File: src/rtl/urv_uart_tx.sv
// uRV memory-mapped 8N1 UART transmitter with polled STATUS word.
// Define URV_UART_TX_FIFO_EN for a FIFO_DEPTH-entry buffer, else one holding register.
module urv_uart_tx #(
  parameter logic [31:0] BASE_ADDR  = 32'h0010_0000,
  parameter int          BAUD_DIV   = 868,
  parameter int          FIFO_DEPTH = 16
) (
  input  logic        clk_i,
  input  logic        rst_n_i,
  input  logic [31:0] dm_addr_i,
  input  logic [31:0] dm_data_s_i,
  input  logic [3:0]  dm_data_select_i,
  input  logic        dm_store_i,
  input  logic        dm_load_i,
  output logic [31:0] dm_data_l_o,
  output logic        dm_load_done_o,
  output logic        dm_store_done_o,
  output logic        txd_o,
  output logic        busy_o
);

`ifdef URV_UART_TX_FIFO_EN
  localparam int DEPTH = FIFO_DEPTH;
`else
  localparam int DEPTH = 1;
`endif
  localparam int CW = $clog2(DEPTH) + 1;

  localparam logic [1:0] S_IDLE  = 2'd0;
  localparam logic [1:0] S_START = 2'd1;
  localparam logic [1:0] S_DATA  = 2'd2;
  localparam logic [1:0] S_STOP  = 2'd3;

  localparam logic [15:0] BAUD_LD = 16'(BAUD_DIV - 1);

  logic [1:0]    state;
  logic [15:0]   baud_cnt;
  logic [2:0]    bit_idx;
  logic [7:0]    shreg;
  logic [CW-1:0] count;
  logic [CW-1:0] count_nxt;
  logic [7:0]    head;
  logic [31:0]   status;
  logic          hit;
  logic          hit_txdata;
  logic          hit_status;
  logic          lane0;
  logic          full;
  logic          empty;
  logic          bit_end;
  logic          pop;
  logic          stall;
  logic          push;
  logic          idle_nxt;
  logic          unused_bits;

  assign unused_bits = ^{dm_addr_i[1:0], dm_data_s_i[31:8],
                         dm_data_select_i[3:1]};

  assign hit        = dm_addr_i[31:3] == BASE_ADDR[31:3];
  assign hit_txdata = hit && !dm_addr_i[2];
  assign hit_status = hit && dm_addr_i[2];
  assign lane0      = dm_data_select_i[0];

  assign full    = count == CW'(DEPTH);
  assign empty   = count == '0;
  assign bit_end = baud_cnt == 16'd0;

  // Head leaves the buffer when idle or exactly at the end of STOP.
  assign pop = !empty &&
               ((state == S_IDLE) || (state == S_STOP && bit_end));

  assign stall           = hit_txdata && lane0 && full && !pop;
  assign dm_store_done_o = dm_store_i && !stall;
  assign push            = dm_store_i && hit_txdata && lane0 && !stall;

  assign count_nxt = count + CW'(push) - CW'(pop);
  assign idle_nxt  = !pop &&
                     ((state == S_IDLE) || (state == S_STOP && bit_end));

`ifdef URV_UART_TX_FIFO_EN
  localparam int AW = $clog2(FIFO_DEPTH);

  logic [7:0]    mem [FIFO_DEPTH];
  logic [AW-1:0] wr_ptr;
  logic [AW-1:0] rd_ptr;

  always_ff @(posedge clk_i or negedge rst_n_i) begin
    if (!rst_n_i) begin
      wr_ptr <= '0;
      rd_ptr <= '0;
    end else begin
      if (push) wr_ptr <= wr_ptr + AW'(1);
      if (pop)  rd_ptr <= rd_ptr + AW'(1);
    end
  end

  always_ff @(posedge clk_i) begin
    if (push) mem[wr_ptr] <= dm_data_s_i[7:0];
  end

  assign head = mem[rd_ptr];
`else
  logic [7:0] hold;

  always_ff @(posedge clk_i or negedge rst_n_i) begin
    if (!rst_n_i)  hold <= '0;
    else if (push) hold <= dm_data_s_i[7:0];
  end

  assign head = hold;
`endif

  always_ff @(posedge clk_i or negedge rst_n_i) begin
    if (!rst_n_i) begin
      count  <= '0;
      busy_o <= 1'b0;
    end else begin
      count  <= count_nxt;
      busy_o <= !(idle_nxt && count_nxt == '0);
    end
  end

  always_ff @(posedge clk_i or negedge rst_n_i) begin
    if (!rst_n_i) begin
      state    <= S_IDLE;
      baud_cnt <= '0;
      bit_idx  <= '0;
      shreg    <= '0;
    end else begin
      case (state)
        S_IDLE: begin
          if (pop) begin
            state    <= S_START;
            baud_cnt <= BAUD_LD;
            shreg    <= head;
          end
        end
        S_START: begin
          if (bit_end) begin
            state    <= S_DATA;
            baud_cnt <= BAUD_LD;
            bit_idx  <= '0;
          end else begin
            baud_cnt <= baud_cnt - 16'd1;
          end
        end
        S_DATA: begin
          if (bit_end) begin
            baud_cnt <= BAUD_LD;
            if (bit_idx == 3'd7) begin
              state <= S_STOP;
            end else begin
              bit_idx <= bit_idx + 3'd1;
              shreg   <= {1'b0, shreg[7:1]};
            end
          end else begin
            baud_cnt <= baud_cnt - 16'd1;
          end
        end
        S_STOP: begin
          if (bit_end) begin
            if (pop) begin
              state    <= S_START;
              baud_cnt <= BAUD_LD;
              shreg    <= head;
            end else begin
              state <= S_IDLE;
            end
          end else begin
            baud_cnt <= baud_cnt - 16'd1;
          end
        end
        default: state <= S_IDLE;
      endcase
    end
  end

  always_comb begin
    txd_o = 1'b1;
    case (state)
      S_START: txd_o = 1'b0;
      S_DATA:  txd_o = shreg[0];
      default: txd_o = 1'b1;
    endcase
  end

  assign status = {15'd0, 9'(count), 5'd0, empty, state != S_IDLE, full};

  always_ff @(posedge clk_i or negedge rst_n_i) begin
    if (!rst_n_i) begin
      dm_data_l_o    <= '0;
      dm_load_done_o <= 1'b0;
    end else begin
      dm_load_done_o <= dm_load_i;
      dm_data_l_o    <= (dm_load_i && hit_status) ? status : '0;
    end
  end

endmodule
File: config.mk
export PLATFORM = ihp-sg13g2
export DESIGN_NAME = urv_uart_tx
export DESIGN_NICKNAME = d
export VERILOG_FILES = /design/src/rtl/urv_uart_tx.sv
export SDC_FILE = /design/constraint.sdc
export NUM_CORES = 1
export LEC_CHECK = 0
export BUFFER_PORTS_ARGS = -buffer_cell sg13g2_buf_2
export CORE_UTILIZATION = 41
export DETAILED_ROUTE_END_ITERATION = 16
export PLACE_DENSITY = 0.72
export REMOVE_ABC_BUFFERS = 1
export SLEW_MARGIN = 20
export SYNTH_ARGS = -nofsm -noshare
export SYNTH_HDL_FRONTEND = slang
export SYNTH_SLANG_ARGS = --single-unit
export TNS_END_PERCENT = 100
File: constraint.sdc
create_clock -name clk_i -period 1.6 [get_ports clk_i]
set_input_delay 0.08 -clock clk_i [delete_from_list [all_inputs] [get_ports clk_i]]
set_output_delay 0.08 -clock clk_i [all_outputs]
set_load 0.005 [all_outputs]
==> results of run 1 <==
[cell usage in the layout (no fill, tap or decap), types with 2 or more instances in the layout]
master / n
nand4_1: 4
a221oi_1: 2
o21ai_1: 22
a21o_1: 5
nor2_1: 24
dfrbpq_1: 43
nand3_1: 4
buf_4: 10
nand2b_1: 6
a21oi_1: 16
and2_1: 7
nor4_1: 11
mux2_1: 23
a22oi_1: 3
nor3_1: 8
tielo: 28
inv_1: 17
buf_2: 51
nand2_1: 10
and3_1: 4
nor3_2: 2
buf_1: 19
[synthesized netlist by cell type]
cell | n | area (um^2)
a221oi_1 | 2 | 29.03
nor3_2 | 2 | 32.66
or3_1 | 1 | 12.70
nand2b_1 | 6 | 54.43
nor2_1 | 24 | 174.2
nand3_1 | 4 | 36.29
nand4_1 | 4 | 43.55
a22oi_1 | 3 | 32.55
nor2b_1 | 1 | 9.072
xnor2_1 | 1 | 14.52
nand2_1 | 10 | 72.58
nor4_2 | 1 | 21.77
or4_1 | 1 | 14.52
and3_1 | 4 | 50.80
dfrbpq_1 | 43 | 2107
and3_2 | 1 | 12.70
and2_1 | 7 | 63.50
xor2_1 | 1 | 14.52
and4_1 | 1 | 14.52
inv_1 | 12 | 65.32
or2_1 | 1 | 9.072
nor4_1 | 11 | 119.8
nor3_1 | 8 | 72.58
o21ai_1 | 22 | 199.6
tielo | 1 | 7.258
a21oi_1 | 16 | 145.2
a21o_1 | 5 | 63.50
mux2_1 | 23 | 417.3
buf_1 | 35 | 254.0
[power groups by stage]
stage               clock network, W  registers (W)  logic [W]
floorplan                          0        0.00147  0.0000110
global placement                   0        0.00147  0.0000651
detailed placement                 0        0.00147  0.0000665
CTS                         0.000471        0.00145  0.0000683
global route                0.000517        0.00145  0.0000800
finish                      0.000459        0.00145  0.0000717
[metrics by stage]
stage / power (W) / TNS [ps] / area (um^2) / hold WS, ps
2_1_floorplan: 0.001480 / -555.0 / 4106 / 112.2
3_3_place_gp: 0.001533 / 0 / 4721 / 179.3
3_5_place_dp: 0.001534 / 0 / 4721 / 182.5
4_1_cts: 0.001987 / 0 / 4895 / 24.99
5_1_grt: 0.002043 / 0 / 4895 / 10.11
6_report: 0.001979 / 0 / 4895 / 39.37
[worst paths after layout]
check	slack, ps	endpoint	startpoint	depth (start not counted)
max	110	head[6]$_DFFE_PN0P_	baud_cnt[11]$_DFF_PN0_	7
max reg2reg	110	head[6]$_DFFE_PN0P_	baud_cnt[11]$_DFF_PN0_	7
min in group asynchronous	50	baud_cnt[0]$_DFF_PN0_	rst_n_i	1
min	40	head[3]$_DFFE_PN0P_	dm_data_s_i[3]	2
max in group asynchronous	1060	shreg[1]$_DFFE_PN0P_	rst_n_i	3
min reg2reg	280	baud_cnt[15]$_DFF_PN0_	baud_cnt[15]$_DFF_PN0_	1
[sequential cells by signal (all words and copies together), names as in the netlist]
register and flops:
count 1, dm_data_l_o 3, shreg 8, head 8, dm_load_done_o 1, busy_o 1, bit_idx 3, state 2
baud_cnt 16
[kinds of logic after synthesis]
group                  after synthesis  share of synthesized area (%)
AO/OA/AOI/OAI                       48                          11.28
XOR/XNOR                             2                         0.6972
buffers and inverters               47                          7.669
flip-flops                          43                          50.59
multiplexers                        23                          10.02
other                                1                         0.1743
AND/OR/NAND/NOR                     87                          19.56
[cell type report]
class | count | area (um^2)
clock buffer | 9 | 130.6
clock inverter | 5 | 27.22
fill | 566 | 4964
inverter | 12 | 65.32
multi-input combinational | 160 | 1731
sequential | 43 | 2107
tie | 28 | 203.2
timing repair buffer | 72 | 631.4
[metal layers]
metal	part of all wire [%]	up-vias	wire [um]
Metal5	0	-	0
Metal4	2.2	0	172
Metal3	47	36	3686
Metal2	50	843	3905
Metal1	-	1013	-
[worst max-delay path: stages (launching register included)]
cell	delay, ps
dfrbpq_1	210
nor3_1	150
and4_1	230
nand4_1	150
and3_1	150
nor4_2	150
buf_4	170
mux2_1	170
==> flow_summary.yaml, run 1 <==
run_status:
  status: "completed"
clocking:
  cts-root-buf: "buf_4"
  cts_tree: "built"
  cts_resized: 0
  cts.sinks: 43
  cts_max_level: 3
  clkSlewWorstSetupHoldPaths_ps: 50
  ctsHoldBuffers: 1
  cts_setup_buffers: 0
  clkLatencyLatePin_ps: 230
  cts_buffers: 9
  clock_path_buffers: 2
power_and_ir_drop:
  leakagePower_nw: 334.4
  clock_power_share_pct: 23.2
  pwr-share-comb_pct: 3.6
  switching_share_pct: 14.24
  pwr-share-seq_pct: 73.2
  intPower_w: 0.001697
  ir_worst_vdd_mv: 8.345
  powerDensity_mw_per_mm2: 404.3
  p_sw_w: 0.0002818
global_route:
  grt_util_metal4_pct: 0
  grt_max_degree: 9
  use_metal3_pct: 10.27
  top_usage_layer: "Metal2"
  antenna_found_initial: 0
  globalRouteOverflowTotal: 0
  grt.metal2_usage_pct: 14.88
  grt_first_pass_wirelength_um: 12510
  grt_usage_pct: 6.161
  grt_pass1_vias: 2035
timing:
  min_period_over_period_pct: 93.04
  fin_ws_ps: 111.4
  setup_viol: 0
  drv_fanout: 0
  fmax_mhz: 671.8
  worst_pin_slew_ps: 497.3
  grt_setup_unrepaired: "false"
  relSlewSlack_pct: 80.17
  final_max_slew_viol_count: 0
  clock_skew_ps: 5.644
  report.final.hold_viol_count: 0
  period_needed_ps: 1489
route:
  num_vias: 1892
  wl_um: 7763
  drt-initial-drc-count: 174
  via_per_inst: 5.751
  first_pass_iters: 4
  wl_per_cell_um: 23.60
  route.detailed.drc: 0
  antenna_left: 0
die:
  coreArea_mm2: 0.009859
  dieHeight_um: 135.8
  placementRows: 26
  tap_cells: 0
  io_pins: 108
  die_area_mm2: 0.01844
  floorplan.initialDensity_pct: 42.23
  die_w_um: 135.8
setup_path:
  arrival_ps: 1610
  start_kind: "flop"
  cp_max_fo: 8
  endpoint_kind: "flop"
  critPathKind: "flop to flop"
  crit_required_ps: 1720
synthesis:
  ys_types: 29
  synthCells: 251
  yosysWarnings: 1
  ys_seq_area_share_pct: 50.59
  avgSynthCellArea_um2: 16.59
  synth-seq-cells: 43
  synth_area_mm2: 0.004164
placement:
  numPortBuffers: 50
  post-dp-hpwl_um: 6154
  dpl.cell_count: 314
  dp_slack_ps: 128.7
  finalWeightedCongestion: 0.6107
cells_and_area:
  diodes: 0
  final_util_pct: 49.65
  fin_cells: 329
  area_delta_synth_final_pct: 17.56
  drive_above_1_share_pct: 19.76
  final_nets: 398
hold_path:
  hp-class: "input port to flop"
job:
  maxCapViolCount: 0
(Power assumes the default switching activity.)
==> inputs of run 2 (changes only) <==
--- a/config.mk
+++ b/config.mk
@@ -5,6 +5,7 @@
 export SDC_FILE = /design/constraint.sdc
 export NUM_CORES = 1
 export LEC_CHECK = 0
+export ABC_AREA = 1
 export BUFFER_PORTS_ARGS = -buffer_cell sg13g2_buf_2
 export CORE_UTILIZATION = 41
 export DETAILED_ROUTE_END_ITERATION = 16
==> constraint.sdc (replaced) <==
create_clock -name clk_i -period 1.6 [get_ports clk_i]
set_input_delay 0.16 -clock clk_i [delete_from_list [all_inputs] [get_ports clk_i]]
set_output_delay 0.16 -clock clk_i [all_outputs]
set_load 0.005 [all_outputs]
==> run 2 against run 1 <==
Net effect: the flow now finishes with violations (setup timing); sequential power hardly changed; combinational power is 0.6% lower; clock skew is 1.6 ps lower.
==> flow_summary.yaml, run 2 <==
power_and_ir_drop:
  leakagePower_nw: 297.9
  ir_worst_vdd_mv: 3.426
  powerDensity_mw_per_mm2: 351.5
global_route:
  globalRouteOverflowTotal: 0
  grt_pass1_vias: 2252
  grt_max_degree: 9
  grt_first_pass_wirelength_um: 13720
  grt_usage_pct: 6.682
  antenna_found_initial: 0
route:
  routed-wl-metal4_um: 363
  wl_metal3_um: 3267
  drt-initial-drc-count: 133
  wl_per_cell_um: 20.57
  first_pass_iters: 4
  wl_um: 8762
  route.detailed.drc: 0
  wl_metal2_um: 5131
  num_vias: 2210
  antenna_left: 0
  via_per_inst: 5.188
  top_layer_used: "Metal4"
setup_path:
  cpMaxStageDelayCell: "dfrbpq_2"
  cp_cell_sequence: "nor2_2, nand3_1, buf_1, nor3_2, buf_1, nand3_1, nor3_2, nand3_1, nor3_2, nand3_1, nand2_2, buf_2, nand3_1, nand2_2, nand2_2, nand2_1, nand2_1"
  arrival_ps: 2090
  critPathBufInv: 3
  start_kind: "flop"
  endpoint_kind: "flop"
  crit_required_ps: 1710
  critPathTopFamily: "simple AND/OR/NAND/NOR gates"
  slowest_delay_ps: 190
  critPathKind: "flop to flop"
  path_common_cell: "nand3_1"
  cp_max_fo: 8
clocking:
  clkLatencyLatePin_ps: 230
  cts_max_level: 3
  cts.sinks: 43
  clock_path_buffers: 2
  cts_tree: "built"
  clkSlewWorstSetupHoldPaths_ps: 40
  cts-root-buf: "buf_4"
  cts_buffers: 9
placement:
  numPortBuffers: 50
  post-dp-hpwl_um: 6376
  finalWeightedCongestion: 0.5400
  dp_slack_ps: -109.3
  dpl_cell_area_mm2: 0.004924
  dpl.cell_count: 372
synthesis:
  yosysTopAreaCell: "dfrbpq_1"
  synthMostInstantiatedCell: "dfrbpq_1"
  synthCells: 290
  synth-seq-cells: 43
  synth_top_cells_by_area: "dfrbpq_1 (50%), o21ai_1 (8.4%), nand2_1 (7.2%)"
  ys_types: 26
  synth_top_cell_area_share_pct: 49.96
  ys_seq_area_share_pct: 49.96
  synth_area_mm2: 0.004217
  yosysWarnings: 1
  netlist_top_cells_count: "dfrbpq_1 (43), nand2_1 (42), o21ai_1 (39)"
  avgSynthCellArea_um2: 14.54
  synthFlopType: "dfrbpq_1"
timing:
  clock_skew_ps: 4.047
  min_period_over_period_pct: 123.5
  setup-tns-final_ps: -10680
  final_max_slew_viol_count: 0
  fin_ws_ps: -376.3
  worst_pin_slew_ps: 274.2
  report.final.hold_viol_count: 0
  setup_viol: 39
  fmax_mhz: 506.0
  relSlewSlack_pct: 89.07
  drv_fanout: 0
  grt_setup_unrepaired: "true"
  period_needed_ps: 1976
run_status:
  status: "complete, but fails checks"
  violations: "setup timing"
cells_and_area:
  post-route-cell-area_mm2: 0.005547
  fillCellCount: 572
  drive_above_1_share_pct: 24.88
  largest_register_ff_count: 16
  top_register: "baud_cnt"
  area_delta_synth_final_pct: 31.54
  final_nets: 495
  final_util_pct: 55.99
  final_cell_mix: "buf_1 (64), buf_2 (58), dfrbpq_1 (42)"
  final_common_cell: "buf_1"
  diodes: 0
  fin_cells: 426
die:
  io_pins: 108
  dieHeight_um: 136.4
  die_area_mm2: 0.01861
  die_w_um: 136.4
  coreArea_mm2: 0.009907
  floorplan.initialDensity_pct: 42.56
  placementRows: 26
  tap_cells: 0
job:
  maxCapViolCount: 0
hold_path:
  hp-class: "input port to flop"
## run 2: cell types whose count changed after synthesis, moves of 5 or more
cell     change
and2_1       -5
mux2_1      -16
o21ai_1     +17
nand3_1     +11
nand2_1     +32
nor4_1       -7
nor3_1       -7
inv_1       +24
a21oi_1      -5
## run 2: where the power goes
part           switching, W  internal (W)
Clock              0.000241      0.000216
Combinational     0.0000364     0.0000348
Sequential      0.000000143       0.00142
## run 2: through the flow
step	hold slack (ps)	total power, W
floorplan	192.2	0.001452
global placement	258.2	0.001503
detailed placement	261.0	0.001505
CTS	7.177	0.001960
global route	80.01	0.002013
finish	94.41	0.001950
## run 2: metal layers
metal | vias up | global-route usage (%)
Metal2 | 962 | 17.97
Metal5 | - | 0
Metal4 | 0 | 0.5601
Metal1 | 1196 | -
Metal3 | 52 | 9.302
## run 2: layout make-up
cell class / instances / area (um^2) / share of cell area (%)
Clock buffer: 9 / 130.6 / 2.355
Tie cell: 28 / 203.2 / 3.664
Multi-Input combinational cell: 177 / 1751 / 31.57
Timing Repair Buffer: 128 / 1116 / 20.12
Inverter: 36 / 210.5 / 3.795
Sequential cell: 43 / 2108 / 38.01
Clock inverter: 5 / 27.22 / 0.4907
## run 2: what timing repair did
item	4_1_cts	5_1_grt
hold buffers	0	1
hold endpoints to repair	0	1
pin swaps	6	9
setup buffers	58	26
endpoints found under the setup margin	35	39
gates resized for setup	21	24
## run 2: path summary, 6_finish.rpt
check / endpoint / start / slack [ps] / cells past startpoint
worst max-delay path: shreg[6]$_DFFE_PN0P_ / baud_cnt[1]$_DFF_PN0_ / -380 / 17
worst min-delay path: head[7]$_DFFE_PN0P_ / dm_data_s_i[7] / 90 / 3
worst max register to register: shreg[6]$_DFFE_PN0P_ / baud_cnt[1]$_DFF_PN0_ / -380 / 17
worst min register to register: baud_cnt[15]$_DFF_PN0_ / baud_cnt[15]$_DFF_PN0_ / 270 / 2
max in group asynchronous: dm_data_l_o[1]$_DFF_PN0_ / rst_n_i / 970 / 3
min in group asynchronous: head[4]$_DFFE_PN0P_ / rst_n_i / 170 / 1
## run 2: kinds of logic after synthesis
group | Yosys count | share of synthesized area (%)
mux | 7 | 3.012
flops | 43 | 49.96
other cells | 1 | 0.1721
buf+inv | 69 | 10.50
compound gates | 54 | 11.92
xor+xnor | 5 | 1.721
simple gates | 111 | 22.72
## run 2: worst min-delay path, cell delays in order
cell,delay [ps]
buf_2,60
inv_1,30
o21ai_1,50
==> inputs of run 3 (changes only) <==
--- a/config.mk
+++ b/config.mk
@@ -11,6 +11,7 @@
 export DETAILED_ROUTE_END_ITERATION = 16
 export PLACE_DENSITY = 0.72
 export REMOVE_ABC_BUFFERS = 1
+export SKIP_LAST_GASP = 1
 export SLEW_MARGIN = 20
 export SYNTH_ARGS = -nofsm -noshare
 export SYNTH_HDL_FRONTEND = slang
==> run 3 against run 2 <==
Net effect: the flow still finishes with violations (setup timing); highest routed layer unchanged; clock power barely moved; sequential share of layout area is 0.062 points lower; critical path depth shrank 1; combinational power hardly changed; critical path type is now flop to output pin; critical endpoint is now dm_store_done_o; clock skew barely moved; worst setup slack got worse by 55 ps; maximum frequency down 2.7%; count of clock-buffer cells in the layout is the same.
==> flow_summary.yaml, run 3 (synthesis gave the netlist of run 2 again) <==
run_status:
  status: "complete, but fails checks"
  violations: "setup timing"
cells_and_area:
  final_nets: 498
  top_register: "baud_cnt"
  fillCellCount: 572
  final_cell_mix: "buf_1 (69), buf_2 (55), dfrbpq_1 (42)"
  fin_cells: 429
  final_common_cell: "buf_1"
  regArea_mm2: 0.002108
  largest_register_ff_count: 16
  drive_above_1_share_pct: 22.84
  multi_input_area_mm2: 0.001727
  area_delta_synth_final_pct: 31.76
  diodes: 0
setup_path:
  critPathKind: "flop to output pin"
  endpoint_kind: "output pin"
  critPathBufInv: 3
  r2r_start: "baud_cnt[1]$_DFF_PN0_"
  cp_max_fo: 2
  critPathTopFamily: "simple AND/OR/NAND/NOR gates"
  crit_required_ps: 1440
  reg2reg_slack_ps: -430
  r2r_end: "shreg[6]$_DFFE_PN0P_"
  rr_worst_depth: 17
  worstSetupEndpoint: "dm_store_done_o"
  cp.depth: 16
  crit_start: "baud_cnt[1]$_DFF_PN0_"
  cp_cell_sequence: "nor2_2, nand3_1, buf_1, nor3_2, buf_1, nand3_1, nor3_2, nand3_1, nor3_2, nand3_1, nand2_2, nand2_2, nand2_2, nor2_2, nor2_2, buf_2"
  start_kind: "flop"
  arrival_ps: 1870
  cpMaxStageDelayCell: "dfrbpq_2"
  slowest_delay_ps: 190
  path_common_cell: "nand3_1"
route:
  drt-initial-drc-count: 105
  first_pass_iters: 4
  route.detailed.drc: 0
  wl_um: 8679
  num_vias: 2210
  wl_per_cell_um: 20.23
  antenna_left: 0
  via_per_inst: 5.152
power_and_ir_drop:
  ir_worst_vdd_mv: 3.055
  pwr-share-seq_pct: 72.9
  switching_share_pct: 14.24
  p_sw_w: 0.0002776
  intPower_w: 0.001672
  clock_power_share_pct: 23.4
  powerDensity_mw_per_mm2: 350.9
  pwr-share-comb_pct: 3.6
  leakagePower_nw: 297.2
die:
  io_pins: 108
  tap_cells: 0
  die_w_um: 136.4
  coreArea_mm2: 0.009907
  dieHeight_um: 136.4
  placementRows: 26
  floorplan.initialDensity_pct: 42.56
  die_area_mm2: 0.01861
timing:
  drv_fanout: 0
  final_max_slew_viol_count: 0
  min_period_over_period_pct: 126.9
  relSlewSlack_pct: 89.16
  fin_hold_ws_ps: 94.22
  setup_viol: 39
  grt_setup_unrepaired: "true"
  clock_skew_ps: 3.646
  worst_pin_slew_ps: 271.9
  period_needed_ps: 2031
  fmax_mhz: 492.4
  fin_ws_ps: -431.1
  report.final.hold_viol_count: 0
global_route:
  grt_usage_pct: 6.676
  globalRouteOverflowTotal: 0
  antenna_found_initial: 0
  grt_first_pass_wirelength_um: 13720
  grt_pass1_vias: 2253
  grt_max_degree: 9
placement:
  post-dp-hpwl_um: 6376
  numPortBuffers: 50
  dp_slack_ps: -109.3
  finalWeightedCongestion: 0.5400
  dpl.cell_count: 372
clocking:
  cts_max_level: 3
  cts_tree: "built"
  cts.sinks: 43
  cts-root-buf: "buf_4"
  clkLatencyLatePin_ps: 230
  clock_path_buffers: 2
  clkSlewWorstSetupHoldPaths_ps: 40
  cts_buffers: 9
job:
  maxCapViolCount: 0
hold_path:
  hp-class: "input port to flop"
[run 3: cell count changes in the layout (fill, tap and decap cells not counted)]
cell and change:
buf_1 +5, buf_2 -3, a21oi_1 +1, nand2_2 -5, a21oi_2 -1, buf_8 +1, nand2_1 +5
[run 3: layer usage]
layer,GRT usage (%),vias up,wire [um]
Metal2,18.02,957,5102
Metal1,-,1201,-
Metal5,0,-,0
Metal4,0.5092,0,316
Metal3,9.283,52,3260
[run 3: tightest hold or removal path, delay by kind of cell]
kind	cells	cell delay (ps)
buffers and inverters	2	90
AO/OA/AOI/OAI	1	50
[run 3: power by group through the flow]
stage,combinational [W],clock (W),sequential [W]
5_1_grt,0.0000788,0.000516,0.00142
2_1_floorplan,0.0000118,0,0.00144
3_5_place_dp,0.0000658,0,0.00144
6_report,0.0000711,0.000457,0.00142
4_1_cts,0.0000661,0.000473,0.00142
3_3_place_gp,0.0000641,0,0.00144
[run 3: cell type report]
cell class,count,share of cell area [%]
clock buffer,9,2.351
timing repair buffer,131,20.67
sequential,43,37.95
clock inverter,5,0.4899
multi-input combinational,177,31.09
inverter,36,3.788
tie,28,3.658
[run 3: worst min-delay path by stage]
| stage | startpoint | slack, ps | cells after the start | end |
|---|---|---|---|---|
| floorplan | dm_load_i | 190 | 0 | dm_load_done_o$_DFF_PN0_ |
| global placement | count$_DFF_PN0_ | 260 | 1 | dm_data_l_o[2]$_DFF_PN0_ |
| detailed placement | dm_load_i | 260 | 1 | dm_load_done_o$_DFF_PN0_ |
| CTS | dm_load_i | 7 | 1 | dm_load_done_o$_DFF_PN0_ |
| global route | dm_data_s_i[5] | 80 | 3 | head[5]$_DFFE_PN0P_ |
| finish | dm_data_s_i[7] | 90 | 3 | head[7]$_DFFE_PN0P_ |
[run 3: repair_timing]
item	4_1_cts	5_1_grt
hold buffers	0	1
setup buffers	58	27
hold endpoints to repair	0	1
resized for setup	17	18
setup endpoints to repair	35	39
pin swaps	5	14
[run 3: metrics by stage]
stage	setup TNS, ps	instance area [um^2]	power (W)	util (%)
global placement	-1493	4924	0.001503	49.71
floorplan	-9668	4166	0.001452	-
finish	-13270	5556	0.001949	56.08
global route	-20990	5556	0.002013	56.08
CTS	-3898	5391	0.001960	54.41
detailed placement	-1929	4924	0.001505	49.71
